--- config.mk ---
export PLATFORM = asap7
export DESIGN_NAME = quiz_round_arbiter
export DESIGN_NICKNAME = d
export VERILOG_FILES = /design/src/rtl/quiz_round_arbiter.sv
export SDC_FILE = /design/constraint.sdc
export NUM_CORES = 1
export LEC_CHECK = 0
export ABC_AREA = 1
export BUFFER_PORTS_ARGS = -buffer_cell BUFx2_ASAP7_75t_R
export CAP_MARGIN = 20
export CORE_MARGIN = 2
export CORE_UTILIZATION = 45
export CORNER = TC
export CTS_CLUSTER_DIAMETER = 50
export CTS_CLUSTER_SIZE = 24
export DETAILED_ROUTE_END_ITERATION = 7
export PLACE_DENSITY = 0.66
export SKIP_CTS_REPAIR_TIMING = 1
export SYNTH_ARGS = -nofsm -noshare
export SYNTH_HDL_FRONTEND = slang
export SYNTH_SLANG_ARGS = --single-unit
--- constraint.sdc ---
# times in ps, capacitances in fF
create_clock -name clk -period 330 [get_ports clk]
set_input_delay 82.5 -clock clk [delete_from_list [all_inputs] [get_ports clk]]
set_output_delay 82.5 -clock clk [all_outputs]
set_load 2 [all_outputs]
--- src/rtl/quiz_round_arbiter.sv ---
// Quiz round controller and round-robin buzzer arbiter with countdown, judging, scores and beeper.
// Optional build macro FALSE_START_PENALTY_EN: a player already buzzing at round start sits the round out.
module quiz_round_arbiter #(
  parameter int unsigned TICK_DIV     = 100000000,
  parameter int unsigned ALARM_CYCLES = 20000000
) (
  input  logic        clk,
  input  logic        begining,
  input  logic        count_down,
  input  logic        time_select,
  input  logic [3:0]  answer,
  input  logic        Yes,
  input  logic        No,
  input  logic        select1,
  input  logic        select2,
  output logic [3:0]  answer_led,
  output logic        getter,
  output logic [4:0]  remaining,
  output logic [1:0]  phase,
  output logic [15:0] scores,
  output logic        alarm
);

  localparam int unsigned PW = (TICK_DIV > 1) ? $clog2(TICK_DIV) : 1;
  localparam int unsigned AW = (ALARM_CYCLES > 1) ? $clog2(ALARM_CYCLES) : 1;
  localparam int unsigned SW = 10;

  typedef enum logic [1:0] {
    S_IDLE   = 2'b00,
    S_ARMED  = 2'b01,
    S_LOCKED = 2'b10,
    S_DONE   = 2'b11
  } state_t;

  // Synchronizer bit map: [3:0] answer, 4 start, 5 yes, 6 no, 7 time_select, 8 select1, 9 select2
  logic [SW-1:0] r_sync1, r_sync2;
  logic [2:0]    r_edge_d;

  state_t        r_state, w_state_nxt;
  logic [4:0]    r_remaining, w_remaining_nxt;
  logic [3:0]    r_enable, w_enable_nxt;
  logic [3:0]    r_excl, w_excl_nxt;
  logic [PW-1:0] r_presc, w_presc_nxt;
  logic [1:0]    r_ptr, w_ptr_nxt;
  logic [1:0]    r_win, w_win_nxt;
  logic [3:0]    r_led, w_led_nxt;
  logic          r_getter, w_getter_nxt;
  logic [15:0]   r_scores, w_scores_nxt;
  logic          r_alarm, w_alarm_nxt;
  logic [AW-1:0] r_alarm_cnt, w_alarm_cnt_nxt;

  logic          w_cd_rise, w_yes_rise, w_no_rise, w_tick, w_alarm_trig;
  logic [3:0]    w_elig, w_en_sel, w_win_oh, w_cur_score;
  logic [1:0]    w_win_idx;

  assign w_cd_rise  = r_sync2[4] & ~r_edge_d[0];
  assign w_yes_rise = r_sync2[5] & ~r_edge_d[1];
  assign w_no_rise  = r_sync2[6] & ~r_edge_d[2];
  assign w_tick     = (r_presc == PW'(TICK_DIV - 1));
  assign w_elig     = r_sync2[3:0] & r_enable & ~r_excl;
  assign w_win_oh   = 4'b0001 << w_win_idx;
  assign w_cur_score = r_scores[{r_win, 2'b00} +: 4];

  always_comb begin
    unique case (r_sync2[9:8])
      2'b00:   w_en_sel = 4'b0011;
      2'b01:   w_en_sel = 4'b0111;
      default: w_en_sel = 4'b1111;
    endcase
  end

  // Round-robin pick: scan from lowest priority to highest so the pointer's player wins last
  always_comb begin
    w_win_idx = 2'd0;
    for (int i = 3; i >= 0; i--) begin
      if (w_elig[2'(r_ptr + 2'(i))]) w_win_idx = 2'(r_ptr + 2'(i));
    end
  end

  always_ff @(posedge clk or negedge begining) begin
    if (!begining) begin
      r_sync1     <= '0;
      r_sync2     <= '0;
      r_edge_d    <= '0;
      r_state     <= S_IDLE;
      r_remaining <= '0;
      r_enable    <= '0;
      r_excl      <= '0;
      r_presc     <= '0;
      r_ptr       <= '0;
      r_win       <= '0;
      r_led       <= '0;
      r_getter    <= 1'b0;
      r_scores    <= '0;
      r_alarm     <= 1'b0;
      r_alarm_cnt <= '0;
    end else begin
      r_sync1     <= {select2, select1, time_select, No, Yes, count_down, answer};
      r_sync2     <= r_sync1;
      r_edge_d    <= r_sync2[6:4];
      r_state     <= w_state_nxt;
      r_remaining <= w_remaining_nxt;
      r_enable    <= w_enable_nxt;
      r_excl      <= w_excl_nxt;
      r_presc     <= w_presc_nxt;
      r_ptr       <= w_ptr_nxt;
      r_win       <= w_win_nxt;
      r_led       <= w_led_nxt;
      r_getter    <= w_getter_nxt;
      r_scores    <= w_scores_nxt;
      r_alarm     <= w_alarm_nxt;
      r_alarm_cnt <= w_alarm_cnt_nxt;
    end
  end

  always_comb begin
    w_state_nxt     = r_state;
    w_remaining_nxt = r_remaining;
    w_enable_nxt    = r_enable;
    w_excl_nxt      = r_excl;
    w_presc_nxt     = r_presc;
    w_ptr_nxt       = r_ptr;
    w_win_nxt       = r_win;
    w_led_nxt       = r_led;
    w_getter_nxt    = r_getter;
    w_scores_nxt    = r_scores;
    w_alarm_trig    = 1'b0;

    unique case (r_state)
      S_IDLE: begin
        if (w_cd_rise) begin
          w_state_nxt     = S_ARMED;
          w_remaining_nxt = r_sync2[7] ? 5'd30 : 5'd20;
          w_enable_nxt    = w_en_sel;
`ifdef FALSE_START_PENALTY_EN
          w_excl_nxt      = r_sync2[3:0] & w_en_sel;
`else
          w_excl_nxt      = 4'b0000;
`endif
          w_presc_nxt     = '0;
          w_led_nxt       = 4'b0000;
        end
      end
      S_ARMED: begin
        w_presc_nxt = w_tick ? '0 : PW'(r_presc + 1'b1);
        // A buzz beats a coincident tick; that tick is simply lost
        if (|w_elig) begin
          w_state_nxt  = S_LOCKED;
          w_win_nxt    = w_win_idx;
          w_led_nxt    = w_win_oh;
          w_getter_nxt = 1'b1;
          w_ptr_nxt    = 2'(w_win_idx + 2'd1);
          w_alarm_trig = 1'b1;
        end else if (w_tick) begin
          w_remaining_nxt = 5'(r_remaining - 5'd1);
          if (r_remaining == 5'd1) begin
            w_state_nxt  = S_DONE;
            w_alarm_trig = 1'b1;
          end
        end
      end
      S_LOCKED: begin
        if (w_yes_rise && !w_no_rise) begin
          if (w_cur_score != 4'hF) w_scores_nxt[{r_win, 2'b00} +: 4] = 4'(w_cur_score + 4'd1);
          w_state_nxt  = S_DONE;
          w_getter_nxt = 1'b0;
        end else if (w_no_rise && !w_yes_rise) begin
          w_excl_nxt   = r_excl | r_led;
          w_getter_nxt = 1'b0;
          w_led_nxt    = 4'b0000;
          if (((r_excl | r_led) & r_enable) == r_enable) begin
            w_state_nxt  = S_DONE;
            w_alarm_trig = 1'b1;
          end else begin
            w_state_nxt = S_ARMED;
          end
        end
      end
      S_DONE: begin
        if (!r_sync2[4]) w_state_nxt = S_IDLE;
      end
      default: w_state_nxt = S_IDLE;
    endcase
  end

  // Beeper pulse; a retrigger reloads the full length
  always_comb begin
    w_alarm_nxt     = r_alarm;
    w_alarm_cnt_nxt = r_alarm_cnt;
    if (w_alarm_trig) begin
      w_alarm_nxt     = 1'b1;
      w_alarm_cnt_nxt = AW'(ALARM_CYCLES - 1);
    end else if (r_alarm) begin
      if (r_alarm_cnt == '0) w_alarm_nxt = 1'b0;
      else                   w_alarm_cnt_nxt = AW'(r_alarm_cnt - 1'b1);
    end
  end

  assign answer_led = r_led;
  assign getter     = r_getter;
  assign remaining  = r_remaining;
  assign phase      = r_state;
  assign scores     = r_scores;
  assign alarm      = r_alarm;

endmodule
# Word-level counts from Yosys, hierarchy flattened
# Index checks and enable logic that the tools add are counted.
# word_totals
ff_bits	116
in_bits	12
output_inout_bits	29
elab_cells	141
# classes
add_sub_neg	9
n_lt_le_gt_ge	4
n_eq_ne	19
shifts	4
mux	56
n_bitwise	11
reduce_logical	23
# op_table
cell	n
$mux W25	3
$mux W27	2
$pmux W27 S2	1
$mux W4	7
$add A27 B1 Y27 const B	1
$eq A27 B27 Y1 const B	1
$logic_not A25 Y1	1
$sub A25 B1 Y25 const B	1
$mux W2	12
$bwmux W16	1
$mux W1	16
$ne A2 B2 Y1 const B	8
$pmux W4 S2	2
$shift A4 B6 Y16 const A	1
$shiftx A16 B5 Y4	1
$shiftx A4 B6 Y16	1
$mux W5	3
$and A4 B4 Y4	3
$lt A2 B3 Y1 const B	4
$pmux W4 S3	1
$pmux W5 S2	1
$reduce_and A5 Y1	2
$ne A3 B3 Y1 const B	3
$bmux W1 S2	4
26 further kinds	46

# Longest topological paths before layout
# Gate-level depths: netlist of the first run.
# logic_depth
ltp_word	11
mapped_depth	13
ltp_nobuf	12

# Worst setup path after synthesis of the first run
# OpenSTA, ideal clock, no wires.
# synth_path
path_type	register to register
start	reg r_win[0]
end	reg r_scores[5], in the netlist scores[5]
setup_time_ps	21.2
arrival_ps	317.3
required_time_ps	308.8
path_slack_ps	-8.5
path_stages_with_launch	10
path_buffers	1
period_less_slack_ps	338.5
cell_sequence	DFFASRHQNx1 -> NOR2x2 -> AOI22x1 -> AND3x4 -> NOR2x2 -> NAND2x2 -> OAI21x1 -> BUFx12f -> NOR3x1 -> NOR2x2
# synth_between
elab_chain_len	4
# synth_rtl
element	line	source
start: declaration	45	logic [1:0] r_win, w_win_nxt;
start signal: assignment	107	r_win <= w_win_nxt;
$shiftx A16 B5 Y4	62	assign w_cur_score = r_scores[{r_win, 2'b00} +: 4];
$add A4 B1 Y4	164	if (w_cur_score != 4'hF) w_scores_nxt[{r_win, 2'b00} +: 4] = 4'(w_cur_score + 4'd1);
$shiftx A4 B6 Y16	164	
$bwmux W16	164	
end signal: assignment	110	r_scores <= w_scores_nxt;
end: declaration	48	logic [15:0] r_scores, w_scores_nxt;
# Several ways; a longest one is shown, not always the timed one.
# A chain may end at the register's enable or synchronous reset.

# Final worst setup path of the first run
# layout_path
start	reg r_alarm_cnt[1]
end	reg r_alarm_cnt[0]
# layout_between
elab_chain_len	3
# layout_rtl
element	line	source
start: declaration	50	logic [AW-1:0] r_alarm_cnt, w_alarm_cnt_nxt;
start signal: assignment	112	r_alarm_cnt <= w_alarm_cnt_nxt;
$logic_not A25 Y1	194	if (r_alarm_cnt == '0) w_alarm_nxt = 1'b0;
$ne A2 B2 Y1 (no line)	--	
$reduce_and A2 Y1 (no line)	--	
# No other way between the ends.

==> flow_metrics.env, run 1 <==
export IMPL_run_status="finished clean"
export IMPL_rrSetupSlack_ps=8
export IMPL_critPathMaxFanout=26
export IMPL_postSynthRegisterBits=115
export IMPL_fp_dieW_um=19.00
export IMPL_insertedDiodeCount=0
export IMPL_area_share_of_the_largest_cell_type_after_synthesis_pct=43.07
export IMPL_worstPathRequired_ps=392
export IMPL_r2r_cells=10
export IMPL_summed_instance_area_of_the_synthesized_netlist_um2=101.2
export IMPL_setup_worst_path_start_class="flop"
export IMPL_worst_setup_path_type="reg2reg"
export IMPL_finalCritPeriodShare_pct=97.66
export IMPL_pin_count_of_the_biggest_net_entering_global_routing=44
export IMPL_post_layout_nonfiller_instances=1066
export IMPL_drt_drc=0
export IMPL_hpwlAfterDp_um=1329
export IMPL_post_drt_wl_per_cell_um=1.622
export IMPL_netlist_top_cell_by_area="DFFASRHQNx1_ASAP7_75t_R"
export IMPL_drive_above_1_share_pct=26.20
export IMPL_m4WireLength_um=97
export IMPL_slew_headroom_pct=67.92
export IMPL_cts_buf_count=17
export IMPL_final_max_slew_viol_count=0
export IMPL_min_period_ps=322.3
export IMPL_placement_rows=54
export IMPL_p_per_area_nw_per_um2=15530
export IMPL_firstDrtPassIters=4
export IMPL_grt_first_pass_wirelength_um=2855
export IMPL_fmax_mhz=3103
export IMPL_depth_of_the_cts_h_tree=4
export IMPL_dpl_cell_count=1011
export IMPL_num_clock_sinks=115
export IMPL_finalClockSkew_ps=6.084
export IMPL_number_of_violations_reported_at_the_end_of_detailed_routing_iteration_0=117
export IMPL_worst_setup_hold_path_clk_slew_ps=15
export IMPL_synthesis_instances=717
export IMPL_cts_root_buffer_cell="BUFx4_ASAP7_75t_R"
export IMPL_die_height_um=19.00
export IMPL_io_pin_count=41
export IMPL_detailroute_wirelength_m3_um=892
export IMPL_dominantRegCellSynth="DFFASRHQNx1_ASAP7_75t_R"
export IMPL_tightestPinTransition_ps=102.7
export IMPL_finalInstanceArea_um2=122.6
export IMPL_dieArea_um2=360.9
export IMPL_cp_data_arrival_time_ps=384
export IMPL_synthesized_area_per_cell_um2=0.1412
export IMPL_grt_usage_pct=5.933
export IMPL_gr_total_overflow=0
export IMPL_timing_rr_end="r_alarm_cnt[0]"
export IMPL_post_synth_arst_share_pct=100.0
export IMPL_start_util_pct=46.58
export IMPL_synthToLayoutAreaGrowth_pct=21.09
export IMPL_antenna_violating_nets_post_route=0
export IMPL_avg_vias_per_cell=6.183
export IMPL_synth_warnings=1
export IMPL_setup_worst_path_end_class="flop"
export IMPL_buffer_ports_inserted=40
export IMPL_worst_skew_pair_late_latency_ps=84
export IMPL_r2r_start="r_alarm_cnt[1]"
export IMPL_synthTopCellsByArea="DFFASRHQNx1_ASAP7_75t_R, NAND2x1_ASAP7_75t_R, OAI21x1_ASAP7_75t_R"
export IMPL_wl_um=1729
export IMPL_yosys_cell_types_count=42
export IMPL_finish_net_count=957
export IMPL_hold_class="in2async"
export IMPL_static_leakage_power_nw=92.01
export IMPL_clk_path_buf_depth=2
export IMPL_gp_congestion=0.5622
export IMPL_routedLengthm2_um=702
export IMPL_via_count_of_the_first_global_routing_pass=6080
export IMPL_routed_via_count=6591
export IMPL_maxCapViolations=0
export IMPL_coreArea_um2=217.3
export IMPL_tritoncts="built"
export IMPL_yosysSeqAreaShare_pct=43.07
export IMPL_finalSetupViolCount=0
export IMPL_timing_hold_violations_final=0
export IMPL_grt_setup_unrepaired="no"
export IMPL_vdd_ir_max_mv=4.235
export IMPL_placed_area_um2=115.2
Yosys cell counts, types with 2 or more instances:
| library cell | count |
|---|---|
| AOI211x1_ASAP7_75t_R | 2 |
| OA21x2_ASAP7_75t_R | 14 |
| DFFASRHQNx1_ASAP7_75t_R | 115 |
| NOR3x1_ASAP7_75t_R | 17 |
| AND4x1_ASAP7_75t_R | 10 |
| AOI22x1_ASAP7_75t_R | 6 |
| INVx2_ASAP7_75t_R | 7 |
| NAND2x2_ASAP7_75t_R | 6 |
| BUFx6f_ASAP7_75t_R | 2 |
| NOR2x2_ASAP7_75t_R | 20 |
| INVx3_ASAP7_75t_R | 3 |
| AND5x1_ASAP7_75t_R | 2 |
| XOR2x2_ASAP7_75t_R | 14 |
| NAND2x1_ASAP7_75t_R | 90 |
| INVx1_ASAP7_75t_R | 114 |
| AO21x1_ASAP7_75t_R | 37 |
| OR4x1_ASAP7_75t_R | 2 |
| AOI21x1_ASAP7_75t_R | 38 |
| AND2x2_ASAP7_75t_R | 24 |
| NAND3x1_ASAP7_75t_R | 16 |
| OA211x2_ASAP7_75t_R | 2 |
| XOR2x1_ASAP7_75t_R | 2 |
| AND3x1_ASAP7_75t_R | 23 |
| AO32x1_ASAP7_75t_R | 7 |
| OR3x1_ASAP7_75t_R | 6 |
| AND2x4_ASAP7_75t_R | 2 |
| BUFx3_ASAP7_75t_R | 6 |
| BUFx12f_ASAP7_75t_R | 2 |
| XNOR2x2_ASAP7_75t_R | 6 |
| NOR2x1_ASAP7_75t_R | 56 |
| AO22x1_ASAP7_75t_R | 3 |
| OAI21x1_ASAP7_75t_R | 47 |
| BUFx2_ASAP7_75t_R | 7 |
critical path, cell delays in order, from the launching register on:
cell	delay, ps
DFFASRHQNx1_ASAP7_75t_R	70
NAND2x2_ASAP7_75t_R	22
NOR2x2_ASAP7_75t_R	16
NAND2x2_ASAP7_75t_R	19
NOR3x1_ASAP7_75t_R	24
NAND3x1_ASAP7_75t_R	18
NOR2x1_ASAP7_75t_R	23
AOI21x1_ASAP7_75t_R	18
BUFx10_ASAP7_75t_R	32
XOR2x2_ASAP7_75t_R	35
NAND2x1_ASAP7_75t_R	10
cell type report:
| cell class | count | area, um2 |
|---|---|---|
| Clock buffer | 20 | 3.849 |
| Clock inverter | 12 | 1.385 |
| Fill cell | 1198 | 94.74 |
| Inverter | 125 | 5.730 |
| Multi-Input combinational cell | 458 | 50.13 |
| Sequential cell | 115 | 43.59 |
| Tap cell | 108 | 3.149 |
| Tie cell | 115 | 5.030 |
| Timing Repair Buffer | 113 | 9.696 |
worst max-delay path by stage:
stage                    from        endpoint  slack (ps)  cells after the start
3_3_place_gp         r_win[1]       scores[1]         0.1                     11
4_1_cts              r_win[1]       scores[1]         -12                     11
5_1_grt        r_alarm_cnt[1]  r_alarm_cnt[0]       0.005                     10
2_1_floorplan        r_win[0]       scores[5]          -7                      9
6_report       r_alarm_cnt[1]  r_alarm_cnt[0]           8                     10
3_5_place_dp         r_win[1]       scores[1]          -7                     11
per-layer routing:
metal  global-route usage (%)  share of wire, %
M3                      12.05                52
M4                      1.956               5.6
M2                      13.51                41
M6                          0                 0
M5                      1.428               2.1
M7                          0                 0
cell usage in the layout (no fill, tap or decap), types with 2 or more instances in the layout:
| master | n |
|---|---|
| INVx3_ASAP7_75t_R | 3 |
| AO32x1_ASAP7_75t_R | 7 |
| DFFASRHQNx1_ASAP7_75t_R | 115 |
| OR4x1_ASAP7_75t_R | 2 |
| NOR2x1_ASAP7_75t_R | 54 |
| BUFx10_ASAP7_75t_R | 19 |
| NAND2x2_ASAP7_75t_R | 6 |
| XOR2x1_ASAP7_75t_R | 2 |
| INVx6_ASAP7_75t_R | 2 |
| AO21x1_ASAP7_75t_R | 37 |
| BUFx6f_ASAP7_75t_R | 7 |
| XOR2x2_ASAP7_75t_R | 14 |
| AOI211x1_ASAP7_75t_R | 2 |
| NOR3x1_ASAP7_75t_R | 17 |
| AND2x2_ASAP7_75t_R | 24 |
| OA21x2_ASAP7_75t_R | 14 |
| OA211x2_ASAP7_75t_R | 2 |
| INVx2_ASAP7_75t_R | 9 |
| AND4x1_ASAP7_75t_R | 10 |
| OAI21x1_ASAP7_75t_R | 47 |
| BUFx3_ASAP7_75t_R | 56 |
| AOI22x1_ASAP7_75t_R | 6 |
| AOI21x1_ASAP7_75t_R | 38 |
| AO22x1_ASAP7_75t_R | 3 |
| INVx5_ASAP7_75t_R | 3 |
| XNOR2x2_ASAP7_75t_R | 6 |
| AND2x4_ASAP7_75t_R | 2 |
| INVx4_ASAP7_75t_R | 7 |
| AND3x4_ASAP7_75t_R | 2 |
| AND3x1_ASAP7_75t_R | 23 |
| NAND3x1_ASAP7_75t_R | 16 |
| NOR2x2_ASAP7_75t_R | 22 |
| INVx1_ASAP7_75t_R | 112 |
| TIEHIx1_ASAP7_75t_R | 115 |
| AND5x1_ASAP7_75t_R | 2 |
| NAND2x1_ASAP7_75t_R | 90 |
| OR3x1_ASAP7_75t_R | 6 |
| BUFx2_ASAP7_75t_R | 50 |
per-stage QoR:
| stage | setup slack, ps | power [mW] | hold slack [ps] | setup TNS (ps) | util (%) |
|---|---|---|---|---|---|
| finish | 7.725 | 1.904 | 9.948 | 0 | 56.40 |
| global route | 0.004524 | 1.980 | 6.390 | 0 | 56.40 |
| CTS | -11.94 | 1.888 | -2.633 | -49.13 | 55.43 |
| detailed placement | -6.972 | 1.431 | 47.00 | -34.51 | 53.03 |
| global placement | 0.1185 | 1.426 | 46.67 | 0 | 53.03 |
| floorplan | -6.735 | 1.248 | 46.63 | -73.72 | - |
flip-flops by register name, summed over array words and instances, names as in the netlist:
register     flops
remaining        5
phase            2
scores          16
getter           1
alarm            1
r_win            2
answer_led       4
r_sync2         10
r_edge_d         3
r_sync1         10
r_excl           4
r_presc         27
r_ptr            2
r_enable         3
r_alarm_cnt     25
logic make-up (layout without fill, tap and decap cells):
family / count (synthesis) / in the layout / share of synthesized area [%]
compound gates: 158 / 158 / 17.39
xor+xnor: 22 / 22 / 3.515
buf+inv: 143 / 270 / 7.577
flops: 115 / 115 / 43.07
other cells: 1 / 115 / 0.04322
simple gates: 278 / 278 / 28.41
power by group:
group,internal (mW),switching [mW]
Combinational,0.373,0.584
Sequential,0.432,0.0588
Clock,0.260,0.196
Total,1.06,0.839
No activity file was read; power rests on OpenSTA's default activity.
==> run 2, diff against run 1 <==
Settings changed: BUFFER_PORTS_ARGS -buffer_cell BUFx2_ASAP7_75t_R to not set, DONT_BUFFER_PORTS set to 1, PLACE_DENSITY 0.66 to not set.
==> run 2 against run 1 <==
  * The run now ends with negative hold slack, max-slew violations unresolved
  * Routed wire length rose by 7.9%
  * Clock skew rose by 3.2 ps
  * Design area fell by 0.86%
  * Sequential share of layout area rose by 0.31 points
  * Sequential power barely moved
==> flow_metrics.env, run 2 (synthesis gave the netlist of run 1 again) <==
export IMPL_run_status="complete, but fails checks"
export IMPL_violated_checks="negative hold slack, max-slew violations"
export IMPL_via_count_of_the_first_global_routing_pass=6270
export IMPL_number_of_violations_reported_at_the_end_of_detailed_routing_iteration_0=189
export IMPL_post_layout_nonfiller_instances=1050
export IMPL_largest_register="r_presc"
export IMPL_finalInstanceArea_um2=121.5
export IMPL_multi_input_area_um2=50.01
export IMPL_firstDrtPassIters=4
export IMPL_buffer_ports_inserted=0
export IMPL_final_max_slew_viol_count=48
export IMPL_avg_vias_per_cell=6.338
export IMPL_worst_setup_path_type="reg2reg"
export IMPL_critical_path_max_stage_delay_ps=72
export IMPL_worst_skew_pair_late_latency_ps=87
export IMPL_io_pin_count=41
export IMPL_slew_headroom_pct=-5.794
export IMPL_grt_usage_pct=6.266
export IMPL_final_setup_worst_slack_ps=6.875
export IMPL_fp_dieW_um=19.00
export IMPL_tritoncts="built"
export IMPL_finish_net_count=941
export IMPL_insertedDiodeCount=0
export IMPL_die_height_um=19.00
export IMPL_critical_path_most_common_cell="NAND2x1_ASAP7_75t_R"
export IMPL_gp_congestion=0.5545
export IMPL_cts_root_buffer_cell="BUFx4_ASAP7_75t_R"
export IMPL_hold_class="in2async"
export IMPL_finalClockSkew_ps=9.235
export IMPL_hpwlAfterDp_um=1395
export IMPL_fmax_mhz=3095
export IMPL_finalSetupViolCount=0
export IMPL_crit_chain="INVx1 > AND3x1 > NOR2x1 > NAND2x1 > AOI22x1 > OAI21x1 > BUFx3 > AOI21x1 > NAND2x1"
export IMPL_clk_path_buf_depth=2
export IMPL_p_sw_share_pct=43.47
export IMPL_gr_total_overflow=0
export IMPL_vdd_ir_max_mv=4.528
export IMPL_placed_area_um2=112.8
export IMPL_antenna_violating_nets_post_route=0
export IMPL_static_leakage_power_nw=91.79
export IMPL_wl_um=1866
export IMPL_dieArea_um2=360.9
export IMPL_num_clock_sinks=115
export IMPL_pwr_share_seq_pct=25.7
export IMPL_fillCellCount=1146
export IMPL_largest_register_ffs=27
export IMPL_synthToLayoutAreaGrowth_pct=20.05
export IMPL_cp_top_family="simple AND/OR/NAND/NOR gates"
export IMPL_power_switching_uw=831.9
export IMPL_drt_drc=0
export IMPL_start_util_pct=46.58
export IMPL_drive_above_1_share_pct=24.73
export IMPL_post_drt_wl_per_cell_um=1.777
export IMPL_cellInternalPower_mw=1.082
export IMPL_grt_first_pass_wirelength_um=3002
export IMPL_power_frac_clock_pct=25.3
export IMPL_cts_buf_count=17
export IMPL_tightestPinTransition_ps=338.5
export IMPL_finalCritPeriodShare_pct=97.92
export IMPL_final_cell_mix="DFFASRHQNx1_ASAP7_75t_R, TIEHIx1_ASAP7_75t_R, INVx1_ASAP7_75t_R, NAND2x1_ASAP7_75t_R, BUFx3_ASAP7_75t_R"
export IMPL_setup_worst_path_end_class="flop"
export IMPL_layout_area_seq_um2=43.59
export IMPL_min_period_ps=323.1
export IMPL_r2r_cells=9
export IMPL_routed_via_count=6655
export IMPL_worstPathRequired_ps=392
export IMPL_cp_data_arrival_time_ps=385
export IMPL_power_combinational_fraction_pct=49.0
export IMPL_timing_hold_violations_final=9
export IMPL_dp_slack_ps=-17.35
export IMPL_maxCapViolations=0
export IMPL_critPathMaxFanout=14
export IMPL_worst_setup_hold_path_clk_slew_ps=14
export IMPL_crit_cells=9
export IMPL_grt_setup_unrepaired="yes"
export IMPL_hold_ws_ps=-1.677
export IMPL_placement_rows=54
export IMPL_p_per_area_nw_per_um2=15750
export IMPL_slowest_stage="DFFASRHQNx1_ASAP7_75t_R"
export IMPL_setup_worst_path_start_class="flop"
export IMPL_sum_of_buffers_and_inverters_on_the_critical_path=2
export IMPL_depth_of_the_cts_h_tree=4
export IMPL_dpl_cell_count=978
export IMPL_pin_count_of_the_biggest_net_entering_global_routing=116
export IMPL_coreArea_um2=217.3
[run 2: cell count changes in the layout (fill, tap and decap cells not counted), sizes merged]
cell     before  now
INV         136  133
CKINVDC       1    0
BUF         133  121
[run 2: worst paths after layout]
path	from	to	slack, ps
setup / recovery	r_enable[3]	r_alarm_cnt[6]	7
hold / removal	begining	r_presc[21]	-2
setup reg to reg	r_enable[3]	r_alarm_cnt[6]	7
hold reg to reg	r_sync1[0]	r_sync2[0]	44
max in group asynchronous	begining	remaining[0]	212
min in group clk	answer[2]	r_sync1[2]	13
[run 2: cell type report]
| class | count | area share, % |
|---|---|---|
| well taps | 108 | 2.592 |
| multi-input cells | 458 | 41.16 |
| inverters | 125 | 4.716 |
| clock inverters | 8 | 0.6359 |
| flip-flops and latches | 115 | 35.88 |
| repair buffers | 97 | 7.115 |
| tie cells | 115 | 4.140 |
| clock buffers | 24 | 3.768 |
[run 2: layer usage]
metal / GRT usage [%] / vias to the layer above / wire length [um]
M7: 0 / - / 0
M3: 13.29 / 261 / 991
M5: 1.538 / 0 / 38
M1: - / 2610 / -
M4: 2.395 / 41 / 143
M2: 13.25 / 3743 / 693
M6: 0 / 0 / 0
[run 2: power groups by stage]
stage	combinational [mW]	sequential [mW]	clock [mW]
final	0.938	0.492	0.483
after global routing	0.984	0.496	0.503
after CTS	0.894	0.499	0.489
after detailed placement	0.891	0.506	0
after global placement	0.881	0.505	0
after floorplan	0.749	0.499	0
[run 2: per-stage QoR]
stage	setup TNS [ps]	power [mW]	utilization, %
final	0	1.914	55.92
after global routing	-36.61	1.984	55.92
after CTS	-139.3	1.883	54.37
after detailed placement	-119.4	1.398	51.91
after global placement	-15.15	1.386	51.91
after floorplan	-73.72	1.248	-
==> run 3, diff against run 2 <==
Settings changed: CELL_PAD_IN_SITES_DETAIL_PLACEMENT set to 0, CELL_PAD_IN_SITES_GLOBAL_PLACEMENT set to 1, CORE_UTILIZATION 45 to 40, PLACE_DENSITY_LB_ADDON set to 0.1.
==> run 3 against run 2 <==
  * The run ends with negative setup slack unresolved
  * Flip-flop and latch count unchanged
  * Final cell count about the same
  * Power decreased by 0.35%
  * Setup slack got worse by 12 ps
  * Sequential power increased by 2%
==> flow_metrics.env, run 3 (synthesis gave the netlist of run 1 again) <==
export IMPL_gr_total_overflow=0
export IMPL_final_cell_mix="DFFASRHQNx1_ASAP7_75t_R, TIEHIx1_ASAP7_75t_R, INVx1_ASAP7_75t_R, NAND2x1_ASAP7_75t_R, BUFx3_ASAP7_75t_R"
export IMPL_gp_congestion=0.5537
export IMPL_io_pin_count=41
export IMPL_setup_worst_path_end_class="flop"
export IMPL_vdd_ir_max_mv=7.168
export IMPL_worstPathRequired_ps=398
export IMPL_critical_path_max_stage_delay_ps=92
export IMPL_largest_register_ffs=27
export IMPL_crit_chain="INVx3 > NOR2x2 > AOI22x1 > AND3x4 > NOR2x2 > NAND2x2 > OAI21x1 > BUFx3 > NOR2x2 > NOR2x1 > NOR2x2"
export IMPL_pin_count_of_the_biggest_net_entering_global_routing=116
export IMPL_critPathMaxFanout=6
export IMPL_insertedDiodeCount=0
export IMPL_worst_setup_path_type="reg2reg"
export IMPL_static_leakage_power_nw=89.81
export IMPL_final_max_slew_viol_count=0
export IMPL_drive_above_1_share_pct=24.17
export IMPL_run_status="complete, but fails checks"
export IMPL_setup_worst_path_start_class="flop"
export IMPL_start_util_pct=40.85
export IMPL_drt_drc=0
export IMPL_placement_rows=58
export IMPL_via_count_of_the_first_global_routing_pass=6159
export IMPL_number_of_violations_reported_at_the_end_of_detailed_routing_iteration_0=98
export IMPL_cp_data_arrival_time_ps=404
export IMPL_fp_dieW_um=19.91
export IMPL_grt_first_pass_wirelength_um=3050
export IMPL_fillCellCount=1297
export IMPL_sum_of_buffers_and_inverters_on_the_critical_path=2
export IMPL_final_setup_worst_slack_ps=-5.383
export IMPL_dpl_cell_count=988
export IMPL_tritoncts="built"
export IMPL_maxCapViolations=0
export IMPL_worst_skew_pair_late_latency_ps=84
export IMPL_tightestPinTransition_ps=213.0
export IMPL_power_total_mw=1.907
export IMPL_synthToLayoutAreaGrowth_pct=19.86
export IMPL_finalSetupViolCount=10
export IMPL_timing_hold_violations_final=0
export IMPL_routed_via_count=6585
export IMPL_critical_path_most_common_cell="NOR2x2_ASAP7_75t_R"
export IMPL_hpwlAfterDp_um=1414
export IMPL_violated_checks="negative setup slack"
export IMPL_wl_um=1920
export IMPL_min_period_ps=335.4
export IMPL_num_clock_sinks=115
export IMPL_hold_ws_ps=1.995
export IMPL_dieArea_um2=396.3
export IMPL_finalClockSkew_ps=6.230
export IMPL_clk_path_buf_depth=2
export IMPL_worst_setup_hold_path_clk_slew_ps=16
export IMPL_depth_of_the_cts_h_tree=4
export IMPL_die_height_um=19.91
export IMPL_p_per_area_nw_per_um2=15720
export IMPL_grt_usage_pct=5.956
export IMPL_slew_headroom_pct=33.43
export IMPL_finish_net_count=934
export IMPL_cp_top_family="simple AND/OR/NAND/NOR gates"
export IMPL_grt_setup_unrepaired="yes"
export IMPL_antenna_violating_nets_post_route=0
export IMPL_cts_buf_count=17
export IMPL_post_drt_wl_per_cell_um=1.827
export IMPL_hold_class="in2async"
export IMPL_slowest_stage="DFFASRHQNx1_ASAP7_75t_R"
export IMPL_largest_register="r_presc"
export IMPL_firstDrtPassIters=2
export IMPL_coreArea_um2=247.8
export IMPL_buffer_ports_inserted=0
export IMPL_avg_vias_per_cell=6.265
export IMPL_dp_slack_ps=-14.89
export IMPL_cts_root_buffer_cell="BUFx4_ASAP7_75t_R"
export IMPL_placed_area_um2=113.0
export IMPL_finalInstanceArea_um2=121.3
export IMPL_post_layout_nonfiller_instances=1051
export IMPL_fmax_mhz=2982
export IMPL_finalCritPeriodShare_pct=101.6
[run 3: cell count changes in the layout (fill, tap and decap cells not counted), sizes merged]
cell / change
BUF: -10
INV: +1
CKINVDC: +2
[run 3: per-stage QoR]
step                      TNS (ps)  util [%]
after global routing        -138.6     48.96
after floorplan             -73.72         -
after detailed placement    -156.3     45.62
final                       -39.94     48.96
after global placement      -104.7     45.62
after CTS                   -170.9     47.90
[run 3: layout make-up]
class	instances	area [um2]	area share, %
well taps	116	3.383	2.788
clock buffers	21	4.155	3.425
flip-flops and latches	115	43.59	35.93
clock inverters	11	1.502	1.238
inverters	125	5.730	4.723
tie cells	115	5.030	4.146
multi-input cells	458	50.01	41.22
repair buffers	90	7.917	6.526
[run 3: worst reg2reg max path, stage delays in order, from the launching register on]
cell	delay, ps
DFFASRHQNx1_ASAP7_75t_R	92
INVx3_ASAP7_75t_R	20
NOR2x2_ASAP7_75t_R	20
AOI22x1_ASAP7_75t_R	24
AND3x4_ASAP7_75t_R	32
NOR2x2_ASAP7_75t_R	15
NAND2x2_ASAP7_75t_R	17
OAI21x1_ASAP7_75t_R	17
BUFx3_ASAP7_75t_R	29
NOR2x2_ASAP7_75t_R	21
NOR2x1_ASAP7_75t_R	22
NOR2x2_ASAP7_75t_R	12
[run 3: path summary, 6_finish.rpt]
path                                 start          end  slack, ps  cells after the start
worst max register to register    r_win[0]    scores[1]         -5                     11
worst min register to register  r_sync1[3]   r_sync2[3]         43                      1
max in group asynchronous         begining   r_sync1[2]        252                      1
worst max-delay path              r_win[0]    scores[1]         -5                     11
min in group clk                count_down   r_sync1[4]         17                      2
worst min-delay path              begining  r_presc[22]          2                      1
[run 3: power breakdown]
group | switching (mW) | leakage [nW] | internal, mW
Combinational | 0.575 | 63.2 | 0.352
Sequential | 0.0690 | 19.1 | 0.432
Clock | 0.200 | 7.52 | 0.278
[run 3: per-layer routing]
layer / wire (um) / up-vias / GRT usage, % / part of all wire (%)
M4: 124 / 41 / 2.049 / 6.5
M6: 0 / 0 / 0 / 0
M2: 809 / 3732 / 14.05 / 42
M3: 939 / 215 / 11.57 / 49
M7: 0 / - / 0 / 0
M1: - / 2597 / - / -
M5: 46 / 0 / 1.464 / 2.4
